**config.mk**
```make
export PLATFORM = ihp-sg13g2
export DESIGN_NAME = soc_system_tc_mem_arbiter
export DESIGN_NICKNAME = d
export VERILOG_FILES = /design/src/rtl/soc_system_tc_mem_pkg.sv /design/src/rtl/soc_system_tc_mem_rr_arb.sv /design/src/rtl/soc_system_tc_mem_arbiter.sv
export SDC_FILE = /design/constraint.sdc
export NUM_CORES = 1
export LEC_CHECK = 0
export ABC_AREA = 1
export BUFFER_PORTS_ARGS = -buffer_cell sg13g2_buf_2
export CELL_PAD_IN_SITES_DETAIL_PLACEMENT = 0
export CELL_PAD_IN_SITES_GLOBAL_PLACEMENT = 1
export CORE_UTILIZATION = 27
export CTS_CLUSTER_DIAMETER = 120
export DETAILED_ROUTE_END_ITERATION = 10
export GPL_TIMING_DRIVEN = 0
export PLACE_DENSITY_LB_ADDON = 0.1
export SYNTH_ARGS = -nofsm -noshare
export SYNTH_HDL_FRONTEND = slang
export SYNTH_SLANG_ARGS = --single-unit
```
**constraint.sdc**
```tcl
create_clock -name clk -period 1.75 [get_ports clk]
set_clock_uncertainty 0.1 [all_clocks]
set_input_delay 0.0875 -clock clk [delete_from_list [all_inputs] [get_ports clk]]
set_output_delay 0.0875 -clock clk [all_outputs]
set_load 0.02 [all_outputs]
```
**src/rtl/soc_system_tc_mem_pkg.sv**
```systemverilog
// Shared constants and types for the TCM port-2 arbiter slice.
package soc_system_tc_mem_pkg;

  localparam int ADDR_W  = 13;
  localparam int DATA_W  = 32;
  localparam int BE_W    = 4;
  localparam int DEPTH   = 6144;
  localparam int BURST_W = 4;

  typedef enum logic [1:0] {
    IDLE     = 2'd0,
    WR_BURST = 2'd1,
    RD_BURST = 2'd2
  } state_e;

  // One entry of the read-return pipeline: beat valid, owning master, out-of-range
  typedef struct packed {
    logic valid;
    logic id;
    logic oob;
  } rd_pipe_t;

endpackage

```
**src/rtl/soc_system_tc_mem_rr_arb.sv**
```systemverilog
// Two-way round-robin arbiter; the pointer names the master favoured on contention.
module soc_system_tc_mem_rr_arb
  import soc_system_tc_mem_pkg::*;
(
  input  logic       clk,
  input  logic       rst,
  input  logic [1:0] req,
  input  logic       advance,
  output logic [1:0] gnt,
  output logic       ptr_q
);

  logic ptr_d;

  // Pointer flips once per completed burst
  always_comb begin
    ptr_d = ptr_q;
    if (advance) ptr_d = ~ptr_q;
  end

  // Pointer register, m0 favoured out of reset
  always_ff @(posedge clk or posedge rst) begin
    if (rst) ptr_q <= 1'b0;
    else     ptr_q <= ptr_d;
  end

  // A lone requester wins outright; on contention the pointer decides
  always_comb begin
    gnt = 2'b00;
    unique case (req)
      2'b01:   gnt = 2'b01;
      2'b10:   gnt = 2'b10;
      2'b11:   gnt = ptr_q ? 2'b10 : 2'b01;
      default: gnt = 2'b00;
    endcase
  end

endmodule

```
**src/rtl/soc_system_tc_mem_arbiter.sv**
```systemverilog
// Shares TCM port 2 between two Avalon-MM burst masters (m0 = MAC DMA, m1 = HPS bridge).
// Arbitration only at burst boundaries; burst addresses generated here; the 1-cycle
// memory read latency is covered by a one-stage read-return pipeline.
module soc_system_tc_mem_arbiter #(
  parameter int ADDR_W  = soc_system_tc_mem_pkg::ADDR_W,
  parameter int DATA_W  = soc_system_tc_mem_pkg::DATA_W,
  parameter int DEPTH   = soc_system_tc_mem_pkg::DEPTH,
  parameter int BURST_W = soc_system_tc_mem_pkg::BURST_W
) (
  input  logic               clk,
  input  logic               reset,
  input  logic [ADDR_W-1:0]  m0_address,
  input  logic [3:0]         m0_byteenable,
  input  logic               m0_read,
  input  logic               m0_write,
  input  logic [DATA_W-1:0]  m0_writedata,
  input  logic [BURST_W-1:0] m0_burstcount,
  output logic               m0_waitrequest,
  output logic [DATA_W-1:0]  m0_readdata,
  output logic               m0_readdatavalid,
  input  logic [ADDR_W-1:0]  m1_address,
  input  logic [3:0]         m1_byteenable,
  input  logic               m1_read,
  input  logic               m1_write,
  input  logic [DATA_W-1:0]  m1_writedata,
  input  logic [BURST_W-1:0] m1_burstcount,
  output logic               m1_waitrequest,
  output logic [DATA_W-1:0]  m1_readdata,
  output logic               m1_readdatavalid,
  output logic [ADDR_W-1:0]  mem_address,
  output logic [3:0]         mem_byteenable,
  output logic               mem_chipselect,
  output logic               mem_write,
  output logic [DATA_W-1:0]  mem_writedata,
  input  logic [DATA_W-1:0]  mem_readdata,
  input  logic               err_clr,
  output logic               m0_oob_err,
  output logic               m1_oob_err
);
  import soc_system_tc_mem_pkg::*;

  state_e             state_q, state_d;
  logic [ADDR_W-1:0]  base_q, base_d;
  logic [BURST_W-1:0] bc_q, bc_d;
  logic [BURST_W-1:0] cnt_q, cnt_d;
  logic               id_q, id_d;
  rd_pipe_t           pipe_q, pipe_d;
  logic [1:0]         err_q, err_d;

  logic [1:0]         req, gnt;
  logic               rr_ptr, advance;
  logic [BURST_W-1:0] bc_in;
  logic [ADDR_W-1:0]  beat_addr;
  logic               beat_oob, issue, issue_oob;
  logic               g_write;
  logic [3:0]         g_be;
  logic [DATA_W-1:0]  g_wd;

  assign req = {m1_read | m1_write, m0_read | m0_write};

  soc_system_tc_mem_rr_arb u_rr_arb (
    .clk     (clk),
    .rst     (reset),
    .req     (req),
    .advance (advance),
    .gnt     (gnt),
    .ptr_q   (rr_ptr)
  );

  // On contention the grant must follow the round-robin pointer
  a_rr_follows_ptr: assert property (@(posedge clk) disable iff (reset)
    (state_q == IDLE && req == 2'b11) |-> (gnt[1] == rr_ptr));

  // State and datapath registers; reset abandons any burst and pending read data
  always_ff @(posedge clk or posedge reset) begin
    if (reset) begin
      state_q <= IDLE;
      base_q  <= '0;
      bc_q    <= '0;
      cnt_q   <= '0;
      id_q    <= 1'b0;
      pipe_q  <= '0;
      err_q   <= '0;
    end else begin
      state_q <= state_d;
      base_q  <= base_d;
      bc_q    <= bc_d;
      cnt_q   <= cnt_d;
      id_q    <= id_d;
      pipe_q  <= pipe_d;
      err_q   <= err_d;
    end
  end

  // Next state: grant latch in IDLE, beat counting in bursts, read pipe, sticky errors
  always_comb begin
    state_d = state_q;
    base_d  = base_q;
    bc_d    = bc_q;
    cnt_d   = cnt_q;
    id_d    = id_q;
    advance = 1'b0;
    bc_in   = gnt[1] ? m1_burstcount : m0_burstcount;

    pipe_d.valid = (state_q == RD_BURST);
    pipe_d.id    = id_q;
    pipe_d.oob   = issue_oob;

    // Clear first so a same-cycle error still sets the flag
    err_d = err_clr ? 2'b00 : err_q;
    if (issue && issue_oob) err_d[id_q] = 1'b1;

    unique case (state_q)
      IDLE: begin
        if (gnt != 2'b00) begin
          id_d    = gnt[1];
          base_d  = gnt[1] ? m1_address : m0_address;
          bc_d    = (bc_in == '0) ? BURST_W'(1) : bc_in;
          cnt_d   = '0;
          state_d = (gnt[1] ? m1_write : m0_write) ? WR_BURST : RD_BURST;
        end
      end
      WR_BURST, RD_BURST: begin
        if (issue) begin
          cnt_d = cnt_q + BURST_W'(1);
          if (cnt_q == bc_q - BURST_W'(1)) begin
            state_d = IDLE;
            advance = 1'b1;
          end
        end
      end
      default: state_d = IDLE;
    endcase
  end

  // Outputs: waitrequest, memory command for the current beat, read return
  always_comb begin
    m0_waitrequest = 1'b1;
    m1_waitrequest = 1'b1;
    mem_address    = '0;
    mem_byteenable = '0;
    mem_chipselect = 1'b0;
    mem_write      = 1'b0;
    mem_writedata  = '0;
    issue          = 1'b0;
    issue_oob      = 1'b0;
    g_write        = id_q ? m1_write      : m0_write;
    g_be           = id_q ? m1_byteenable : m0_byteenable;
    g_wd           = id_q ? m1_writedata  : m0_writedata;
    beat_addr      = base_q + ADDR_W'(cnt_q);
    beat_oob       = {1'b0, beat_addr} >= (ADDR_W + 1)'(DEPTH);

    unique case (state_q)
      WR_BURST: begin
        if (id_q) m1_waitrequest = 1'b0;
        else      m0_waitrequest = 1'b0;
        if (g_write) begin
          issue          = 1'b1;
          issue_oob      = beat_oob;
          mem_address    = beat_addr;
          mem_byteenable = g_be;
          mem_writedata  = g_wd;
          mem_chipselect = ~beat_oob;
          mem_write      = ~beat_oob;
        end
      end
      RD_BURST: begin
        // Command is accepted on the first burst cycle only
        if (cnt_q == '0) begin
          if (id_q) m1_waitrequest = 1'b0;
          else      m0_waitrequest = 1'b0;
        end
        issue          = 1'b1;
        issue_oob      = beat_oob;
        mem_address    = beat_addr;
        mem_byteenable = '1;
        mem_chipselect = ~beat_oob;
      end
      default: ;
    endcase

    m0_readdatavalid = pipe_q.valid & ~pipe_q.id;
    m1_readdatavalid = pipe_q.valid &  pipe_q.id;
    m0_readdata      = (m0_readdatavalid && !pipe_q.oob) ? mem_readdata : '0;
    m1_readdata      = (m1_readdatavalid && !pipe_q.oob) ? mem_readdata : '0;
    m0_oob_err       = err_q[0];
    m1_oob_err       = err_q[1];
  end

endmodule
```
# [Yosys cells after proc, flatten, opt, wreduce, memory -nomap -nowiden]
# Cells that the tools add are included.
[totals] mem_bits_rw=0 reg_bits=30 romBits=0 latchBits=0 wordCells=92 input_bits=145 n_memories=0
[classes] mux=45 n_bitwise=8 n_shift=0 mul=0 n_div=0 order_cmp=3 addsub=3 reduce_logical=14 eq_ne=9
[op_table] operator="2-to-1 mux 32 bit" count=5
[op_table] operator="2-to-1 mux 13 bit" count=2
[op_table] operator="one-hot mux 13 bit (2 select lines)" count=1
[op_table] operator="2-to-1 mux 4 bit" count=6
[op_table] operator="one-hot mux 4 bit (2 select lines)" count=2
[op_table] operator="2-to-1 mux 1 bit" count=14
[op_table] operator="2-to-1 mux 2 bit" count=7
[op_table] operator="adder 13 x 4 -> 13 bit" count=1
[op_table] operator=">= comparator 13 bit, second input constant" count=1
[op_table] operator="one-hot mux 1 bit (2 select lines)" count=5
[op_table] operator="logical NOT 4 bit" count=2
[op_table] operator="== test 2 bit, second input constant" count=3
[op_table] operator="inequality test 2 bit, second input constant" count=3
[op_table] operator="one-hot mux 2 bit (3 select lines)" count=1
[op_table] operator="AND reduction 3 bit" count=2
[op_table] operator="adder 4 x 1 -> 4 bit, second input constant" count=1
[op_table] operator="== test 2 x 1 -> 1 bit, second input constant" count=2
[op_table] operator="== test 4 bit" count=1
[op_table] operator="logical AND 1 bit" count=4
[op_table] operator="one-hot mux 2 bit (2 select lines)" count=1
[op_table] operator="nonzero test 2 bit" count=2
[op_table] operator="subtractor 4 x 1 -> 4 bit, second input constant" count=1
[op_table] operator="NOT 1 bit" count=3
[op_table] operator="AND 1 bit" count=2
[op_table] operator="other kinds (9)" count=10

# [Logic depth before layout (Yosys ltp)]
# Gate-level depths: netlist (run 1).
[depth] word_depth=7 depth_mapped=13 depth_no_buf=12

# [Cells and area by module]
# From an unflattened synthesis (run 1), not the netlist that was laid out.
[hier_totals] hier_cells=474 area_unflattened_um2=5018.6
[modules_own_cells] module="soc_system_tc_mem_arbiter" n_inst=1 area_each_um2=4915.2 seq_area_each_um2=1420.7 cells_per_inst=466
[modules_own_cells] module="soc_system_tc_mem_rr_arb" n_inst=1 area_each_um2=103.4 seq_area_each_um2=49.0 cells_per_inst=8

# [Least setup slack after synthesis (run 1)]
# Ideal clock, no wire load.
[synth_path] path_kind="reg2out" startpoint="register cnt_q[0]" endpoint="output port mem_address[11]" path_stages_with_launch=11 arrival_time_ns=1.417 path_slack_ns=0.146 n_path_buf=0 cell_sequence="dfrbpq_1 nand2_2 o21ai_1 nand2_2 nand3_1 nand4_1 nor3_2 nand4_1 inv_1 nor2_1 nor3_1"
[synth_via] elab_chain_cells=3
[synth_lines] element="start: declaration" line="soc_system_tc_mem_arbiter.sv:45" text="logic [BURST_W-1:0] cnt_q, cnt_d;"
[synth_lines] element="start signal: assignment" line="soc_system_tc_mem_arbiter.sv:88" text="cnt_q <= cnt_d;"
[synth_lines] element="adder 13 x 4 -> 13 bit (*)" line="soc_system_tc_mem_arbiter.sv:150" text="beat_addr = base_q + ADDR_W'(cnt_q);"
[synth_lines] element="2-to-1 mux 13 bit" line="soc_system_tc_mem_arbiter.sv:157" text="if (g_write) begin"
[synth_lines] element="one-hot mux 13 bit (2 select lines) (*)" line="soc_system_tc_mem_arbiter.sv:153" text="unique case (state_q)"
[synth_lines] element="end: declaration" line="soc_system_tc_mem_arbiter.sv:30" text="output logic [ADDR_W-1:0] mem_address,"
# Mark *: on every way between the ends. The rest lies on a longest branch, timed or not.

# [Worst setup path after layout (run 1)]
[layout_path] startpoint="register cnt_q[3]" endpoint="output port mem_chipselect"
[layout_via] elab_chain_cells=5
[layout_lines] element="adder 13 x 4 -> 13 bit (*)" line="soc_system_tc_mem_arbiter.sv:150"
[layout_lines] element=">= comparator 13 bit (*)" line="soc_system_tc_mem_arbiter.sv:151" text="beat_oob = {1'b0, beat_addr} >= (ADDR_W + 1)'(DEPTH);"
[layout_lines] element="NOT 1 bit (*)" line="soc_system_tc_mem_arbiter.sv:163, soc_system_tc_mem_arbiter.sv:177"
[layout_lines] element="2-to-1 mux 1 bit" line="soc_system_tc_mem_arbiter.sv:157"
[layout_lines] element="one-hot mux 1 bit (2 select lines) (*)" line="soc_system_tc_mem_arbiter.sv:153"
[layout_lines] element="end: declaration" line="soc_system_tc_mem_arbiter.sv:32" text="output logic mem_chipselect,"
# Marked as above.

==> reports/metrics.cfg, run 1 <==
[run_status]
status=finished, violations left
violations=setup timing

[cells_and_area]
final_common_cell=buf_2
most-common-layout-cells=buf_2 (268), nand2_1 (97), nor2_1 (86)
drive_above_1_share=0.378
area_growth_pct=74.1
fin_cells=842
seq_area_sq_um=1480
antenna_cells=0
final_area_sq_um=8620
multi_input_area_sq_um=2960
nNetsFinal=987
fillCellCount=1165
post-route-util=0.483

[clocking]
clk_latency_ns=0.23
clock_path_buffers=2
clk_pin_slew_ns=0.04
tritoncts=done
cts_buffers=9
root_buffer=buf_4
cts.sinks=30
htreeDepth=3

[power]
finalPower_mw=5.10
ir_drop_mv=11.7
cellPowerDensity_nw_per_um2=592
leakage_nw=622

[place]
port_buffers=265
globalplace.congestion=0.522
dpl.hpwl_um=17600
dpl.cell_count=769
placed_area_sq_um=7570

[detailed_routing]
drt_iter0_markers=237
ant_nets=0
dr.pass1.iters=4
drcViolationCount=0
vias=4201
drt-wirelength-per-cell_um=25.0
wirelength_um=21000
wl_metal4_um=380
wl_metal2_um=11100
wl_metal3_um=9550
viasPerCell=4.99

[floorplan]
rows=35
ioPinCount=266
taps=0
die-area_sq_um=29000
start_util=0.277
die_x_um=170
fp.dieH_um=170
core_area_sq_um=17800

[hold_path]
hold_path.class=input pin to flop
min_from=m0_burstcount[2]

[setup_path]
critPathArrivalTime_ns=1.66
r2r_start=cnt_q[3]$_DFFE_PP0P_
crit_fanout=6
worstPathRequired_ns=1.56
crit_path_end_kind=output port
start_kind=flop
crit_type=flop to output port
critPathLaunch=cnt_q[3]$_DFFE_PP0P_

[synth]
synth.net_count=619
netlist-cell-type-count=22
ys_ff_latch=30
netlist_instances=474
ys_seq_area_frac=0.297
avgSynthCellArea_sq_um=10.4
ys_warn_count=1
netlist_area_sq_um=4950

[timing]
period_minus_slack_ns=1.84
drv_fanout=0
finalCritPeriodShare=1.05
tightest_slew_ns=0.245
fmax_mhz=542
hold_violations=0
slew_headroom=0.902
timing.hold.ws_ns=0.0323
drv_slew=0
setup_violations=5
rsz0062_at_grt=yes
final.setup.worst_slack_ns=-0.0937

[global_routing]
overflow=0
grt_pass1_wl_um=29900
grt_max_degree=9
grt_usage=0.0927
grt_pass1_vias=4225
antenna_found_initial=0

[flow_run]
cap_violations=0

## metal layers
metal   part of all wire  global-route usage  vias to the layer above
Metal1                 -                   -                     2241
Metal2              0.53               0.232                     1902
Metal3              0.45               0.148                       58
Metal4             0.018                   0                        0
Metal5                 0                   0                        -
## metrics by stage
step,worst slack (ns),setup TNS [ns]
final,-0.0937,-0.347
after floorplan,0.146,0
after CTS,-0.106,-0.504
after global routing,-0.246,-1.55
after global placement,-0.133,-0.991
after detailed placement,-0.271,-4.45
## report_power, final
| part | switching (mW) | internal (mW) |
|---|---|---|
| registers | 0.148 | 1.37 |
| clock network | 0.164 | 0.191 |
| logic | 1.96 | 1.27 |
| total | 2.27 | 2.83 |
## critical path, stage by stage, from the launching register on
cell and delay (ns):
dfrbpq_1 0.17, buf_1 0.16, nor2_1 0.08, inv_1 0.11, nand4_1 0.19, nor3_2 0.11, nand4_1 0.13, buf_2 0.12
nor2_2 0.08, nor2_2 0.06, inv_4 0.03, nor2_2 0.04, nor2_2 0.07, buf_8 0.09
## final timing paths
kind                       slack [ns]  cells after the start                   end
setup / recovery                -0.09                     13        mem_chipselect
hold / removal                   0.03                      3   bc_q[2]$_DFFE_PP0P_
setup reg to reg                 0.06                     12    err_q[0]$_DFF_PP0_
hold reg to reg                  0.15                      0   pipe_q[1]$_DFF_PP0_
max in group asynchronous        0.85                      5  cnt_q[3]$_DFFE_PP0P_
min in group asynchronous        0.14                      3      id_q$_DFFE_PP0P_
## what timing repair did
action,in CTS,in global routing
endpoints found under the hold margin,15,1
setup buffers,28,16
pin swaps,9,10
hold buffers,26,1
setup endpoints to repair,51,57
gates resized for setup,23,20
## cell usage after synthesis
cell type / instances / area (sq um)
and2_1: 2 / 18.1
buf_1: 26 / 189
nor3_2: 1 / 16.3
inv_1: 70 / 381
nor3_1: 14 / 127
nand2b_1: 6 / 54.4
nor2b_1: 6 / 54.4
inv_4: 1 / 10.9
dfrbpq_1: 30 / 1470
a21o_1: 2 / 25.4
nor2_1: 90 / 653
o21ai_1: 29 / 263
nand3_1: 8 / 72.6
a22oi_1: 9 / 97.6
xnor2_1: 7 / 102
nor2_2: 6 / 65.3
and3_1: 2 / 25.4
a21oi_1: 57 / 517
nand2_1: 100 / 726
buf_2: 2 / 18.1
nand2_2: 2 / 21.8
nand4_1: 4 / 43.5
## cell type report
class,count,share of cell area
flip-flops and latches,30,0.172
plain buffers,27,0.0257
multi-input cells,345,0.344
clock buffers,9,0.0152
clock inverters,2,0.00126
repair buffers,358,0.396
inverters,71,0.0463
## state kept, by name, summed over array words and instances (netlist names)
| register | count |
|---|---|
| id_q | 1 |
| err_q | 2 |
| state_q | 2 |
| bc_q | 4 |
| base_q | 13 |
| pipe_q | 3 |
| u_rr_arb.ptr_q | 1 |
| cnt_q | 4 |
## cell families after synthesis
logic type,Yosys count,share of synthesized area
compound gates,97,0.182
xor+xnor,7,0.0205
buf+inv,99,0.121
flops,30,0.297
simple gates,241,0.379
Power figures use the tool's default switching activity.
==> run 2: changes to the inputs <==
- ABC_CLOCK_PERIOD_IN_PS: not set -> 1750
- CELL_PAD_IN_SITES_DETAIL_PLACEMENT: 0 -> not set
- CELL_PAD_IN_SITES_GLOBAL_PLACEMENT: 1 -> not set
- CORE_UTILIZATION: 27 -> 42
- PLACE_DENSITY: not set -> 0.83
- PLACE_DENSITY_LB_ADDON: 0.1 -> not set
==> run 2 against run 1 <==
The run still ends with setup timing unresolved. Global-route usage is 4.3 points higher. Total power is 4.5% higher. Final cell count is 0.48% higher. Hold slack worse by 0.016 ns. Sequential cell count stayed put. Register-to-register slack worse by 0.07 ns. Largest cell class unchanged.
==> reports/metrics.cfg, run 2 (same netlist as run 1, synthesis figures left out) <==
[run_status]
status=finished, violations left
violations=setup timing

[timing]
setup_tns_ns=-1.42
finalCritPeriodShare=1.13
hold_violations=0
timing.hold.ws_ns=0.0159
drv_slew=0
period_minus_slack_ns=1.97
rsz0062_at_grt=yes
drv_fanout=0
final.setup.worst_slack_ns=-0.224
fmax_mhz=506
setup_violations=14
slew_headroom=0.909
tightest_slew_ns=0.229

[power]
p_int_mw=2.92
p_sw_frac=0.452
leakage_nw=241
ir_drop_mv=9.09
pwr-share-comb=0.647
cellPowerDensity_nw_per_um2=616
p_switching_mw=2.41
p_clk_frac=0.066
power_frac_seq=0.286

[place]
placed_area_sq_um=7570
dpl.cell_count=768
port_buffers=265
dpl.hpwl_um=17000
globalplace.congestion=0.592

[cells_and_area]
fin_cells=846
final_area_sq_um=8650
largest_reg_flops=13
final_common_cell=buf_2
top_regs=base_q x13, bc_q x4, cnt_q x4
nNetsFinal=991
drive_above_1_share=0.395
most-common-layout-cells=buf_2 (276), nand2_1 (98), nor2_1 (87)
antenna_cells=0
regMostFlops=base_q
area_growth_pct=74.7
post-route-util=0.757

[detailed_routing]
dr.pass1.iters=5
wirelength_um=22300
vias=4548
drt-wirelength-per-cell_um=26.3
wl_metal2_um=10900
drt_iter0_markers=388
drcViolationCount=0
viasPerCell=5.38
ant_nets=0
wl_metal4_um=1830
wl_metal3_um=9520

[clocking]
clk_pin_slew_ns=0.04
root_buffer=buf_4
tritoncts=done
cts_buffers=9
clk_latency_ns=0.22
htreeDepth=3
cts.sinks=30
clock_path_buffers=2

[global_routing]
grt_pass1_vias=4300
overflow=0
grt_usage=0.136
grt_max_degree=9
grt_pass1_wl_um=30900
antenna_found_initial=0

[flow_run]
cap_violations=0

[floorplan]
core_area_sq_um=11400
start_util=0.433
ioPinCount=266
die-area_sq_um=20600
rows=28
fp.dieH_um=144
taps=0
die_x_um=144

[setup_path]
rrSetupSlack_ns=-0.01
crit_fanout=4
critPathArrivalTime_ns=1.79
start_kind=flop
crit_path_end_kind=output port
crit_type=flop to output port
worstPathRequired_ns=1.56

[hold_path]
hold_path.class=input pin to flop

run 2: changes by cell type in the layout (fill, tap and decap cells not counted), sizes merged:
cell / change
buf: +11
dlygate4sd3: -7
run 2: power by group through the flow:
| stage | combinational (mW) | clock [mW] | sequential, mW |
|---|---|---|---|
| after floorplan | 1.66 | 0 | 1.49 |
| after global placement | 2.60 | 0 | 1.50 |
| after detailed placement | 2.80 | 0 | 1.52 |
| after CTS | 3.12 | 0.354 | 1.51 |
| after global routing | 3.74 | 0.385 | 1.55 |
| final | 3.45 | 0.354 | 1.53 |
run 2: metrics by stage:
step           setup WS, ns  power [mW]
6_report             -0.224        5.33
5_1_grt              -0.338        5.68
4_1_cts              -0.115        4.98
3_5_place_dp         -0.144        4.31
3_3_place_gp        -0.0642        4.11
2_1_floorplan         0.146        3.15
run 2: critical path: stages, from the launching register on:
cell and delay, ns:
dfrbpq_2 0.22, nor2_2 0.05, o21ai_1 0.16, nand2_2 0.08, buf_1 0.08, nand3_1 0.06, nand4_1 0.10, buf_2 0.12
nor3_2 0.09, nand4_1 0.19, nor2_2 0.13, nor2_2 0.07, inv_4 0.03, nor2_2 0.04, nor2_2 0.07, buf_8 0.09
run 2: per-layer routing:
metal | part of all wire | global-route usage | up-vias
Metal3 | 0.43 | 0.200 | 260
Metal5 | 0 | 0 | -
Metal4 | 0.082 | 0.0175 | 0
Metal2 | 0.49 | 0.344 | 2044
Metal1 | - | - | 2244
run 2: path summary, 6_finish.rpt:
check                                startpoint  depth (start not counted)                     end
setup / recovery           cnt_q[1]$_DFFE_PP0P_                         15          mem_chipselect
hold / removal                   m1_address[11]                          3  base_q[11]$_DFFE_PP0P_
setup reg to reg           cnt_q[1]$_DFFE_PP0P_                         14      err_q[0]$_DFF_PP0_
hold reg to reg                id_q$_DFFE_PP0P_                          0     pipe_q[1]$_DFF_PP0_
max in group asynchronous                 reset                          4     bc_q[0]$_DFFE_PP0P_
min in group asynchronous                 reset                          3  base_q[12]$_DFFE_PP0P_
run 2: area by class of cell:
class / count / area (sq um)
timing repair buffer: 362 / 3440
clock inverter: 2 / 10.9
buffer: 27 / 210
multi-input combinational: 345 / 2980
fill: 557 / 2780
inverter: 71 / 403
sequential: 30 / 1480
clock buffer: 9 / 131
run 2: repair_timing:
item,in CTS,in global routing
setup endpoints to repair,38,61
setup buffers,61,14
hold buffers,20,0
endpoints found under the hold margin,14,0
gates resized for setup,23,38
pin swaps,14,15
==> run 3: changes to the inputs <==
- CTS_BUF_LIST: not set -> sg13g2_buf_8
==> run 3 against run 2 <==
The run still ends with setup timing unresolved. Final cell count is 1.4% lower. Fmax up 4.6%. Combinational power is 2% lower. Non-clock buffer count is 12 lower. Sequential power is essentially flat. Global-route usage down 0.76 points. Cell area down 1.9%. Sequential cell count is the same. Largest cell class unchanged.
==> reports/metrics.cfg, run 3 (same netlist as run 1, synthesis figures left out) <==
[run_status]
status=finished, violations left
violations=setup timing

[clocking]
cts.sinks=30
htreeDepth=3
root_buffer=buf_8
clk_pin_slew_ns=0.03
clock_path_buffers=2
tritoncts=done
clk_latency_ns=0.17
cts_buffers=9

[global_routing]
grt_pass1_wl_um=29400
grt.metal2_usage=0.318
metal4_usage=0.00931
grt_usage=0.128
antenna_found_initial=0
use_metal3=0.200
grt_busiest_layer=Metal2
overflow=0
grt_pass1_vias=4221
grt_max_degree=9

[detailed_routing]
drt_iter0_markers=349
wirelength_um=21200
viasPerCell=5.37
ant_nets=0
drcViolationCount=0
dr.pass1.iters=5
vias=4482
wl_metal2_um=10300
wl_metal3_um=9530
drt-wirelength-per-cell_um=25.5
wl_metal4_um=1440

[floorplan]
fp.dieH_um=144
die-area_sq_um=20600
taps=0
rows=28
ioPinCount=266
start_util=0.433
core_area_sq_um=11400
die_x_um=144

[timing]
rsz0062_at_grt=yes
setup_violations=6
fmax_mhz=530
finalCritPeriodShare=1.08
timing.hold.ws_ns=0.00684
period_minus_slack_ns=1.89
drv_fanout=0
setup_tns_ns=-0.688
drv_slew=0
final.setup.worst_slack_ns=-0.138
hold_violations=0
tightest_slew_ns=0.231
slew_headroom=0.908

[setup_path]
crit_fanout=3
critPathLaunch=cnt_q[0]$_DFFE_PP0P_
crit_path_end_kind=output port
crit_type=flop to output port
critPathArrivalTime_ns=1.70
worstPathRequired_ns=1.56
r2r_start=cnt_q[0]$_DFFE_PP0P_
start_kind=flop

[power]
p_clk_frac=0.105
cellPowerDensity_nw_per_um2=645
p_switching_mw=2.41
power_frac_seq=0.280
leakage_nw=249
pwr-share-comb=0.615
ir_drop_mv=6.43
p_int_mw=3.07
p_sw_frac=0.439
finalPower_mw=5.48

[cells_and_area]
final_common_cell=buf_2
top_regs=base_q x13, bc_q x4, cnt_q x4
area_growth_pct=71.5
nNetsFinal=979
regMostFlops=base_q
largest_reg_flops=13
antenna_cells=0
drive_above_1_share=0.392
most-common-layout-cells=buf_2 (271), nand2_1 (97), buf_1 (90)
fin_cells=834
final_area_sq_um=8490

[place]
port_buffers=265
dpl.cell_count=768
placed_area_sq_um=7570
globalplace.congestion=0.592
dpl.hpwl_um=17000

[hold_path]
min_from=m1_address[3]
hold_path.class=input pin to flop

[flow_run]
cap_violations=0

==> run 3: per-layer routing <==
layer	share of wire	vias to the layer above
Metal4	0.068	3
Metal3	0.45	235
Metal5	0.00080	-
Metal1	-	2222
Metal2	0.48	2022
==> run 3: through the flow <==
stage               utilization  worst slack, ns
floorplan                     -            0.146
global route              0.743           -0.301
CTS                       0.730          -0.0661
finish                    0.743           -0.138
global placement          0.643          -0.0642
detailed placement        0.662           -0.144
==> run 3: power groups by stage <==
stage / Clock (mW) / Combinational, mW / Sequential, mW
2_1_floorplan: 0 / 1.66 / 1.49
3_3_place_gp: 0 / 2.60 / 1.50
3_5_place_dp: 0 / 2.80 / 1.52
4_1_cts: 0.577 / 3.08 / 1.51
5_1_grt: 0.608 / 3.66 / 1.56
6_report: 0.577 / 3.37 / 1.53
==> run 3: area by class of cell <==
cell class,count,area [sq um]
Clock inverter,2,10.9
Multi-Input combinational cell,345,2970
Buffer,26,205
Sequential cell,30,1480
Inverter,71,405
Timing Repair Buffer,351,3200
Clock buffer,9,212
Fill cell,566,2940
==> run 3: timing repair <==
action                                 in CTS  in global routing
gates resized for setup                    18                 33
pin swaps                                  10                 13
setup endpoints to repair                  27                 58
setup buffers                              55                 15
hold buffers                                6                  0
endpoints found under the hold margin       6                  0
==> run 3: critical path, stage by stage, from the launching register on <==
cell and delay [ns]:
dfrbpq_2 0.20, nand2_2 0.05, o21ai_1 0.17, nand2_2 0.08, nand3_1 0.08, nand4_1 0.12
buf_2 0.12, nor3_2 0.09, nand4_1 0.18, nor2_2 0.11, buf_2 0.11, nand2_2 0.05
a21oi_2 0.08, buf_8 0.09
==> run 3: worst paths after layout <==
check | to | slack, ns | depth (start not counted)
max | mem_address[12] | -0.14 | 13
min | base_q[3]$_DFFE_PP0P_ | 0.007 | 3
max reg2reg | err_q[0]$_DFF_PP0_ | 0.06 | 13
min reg2reg | pipe_q[1]$_DFF_PP0_ | 0.16 | 0
max in group asynchronous | bc_q[0]$_DFFE_PP0P_ | 0.94 | 4
min in group asynchronous | id_q$_DFFE_PP0P_ | 0.31 | 3
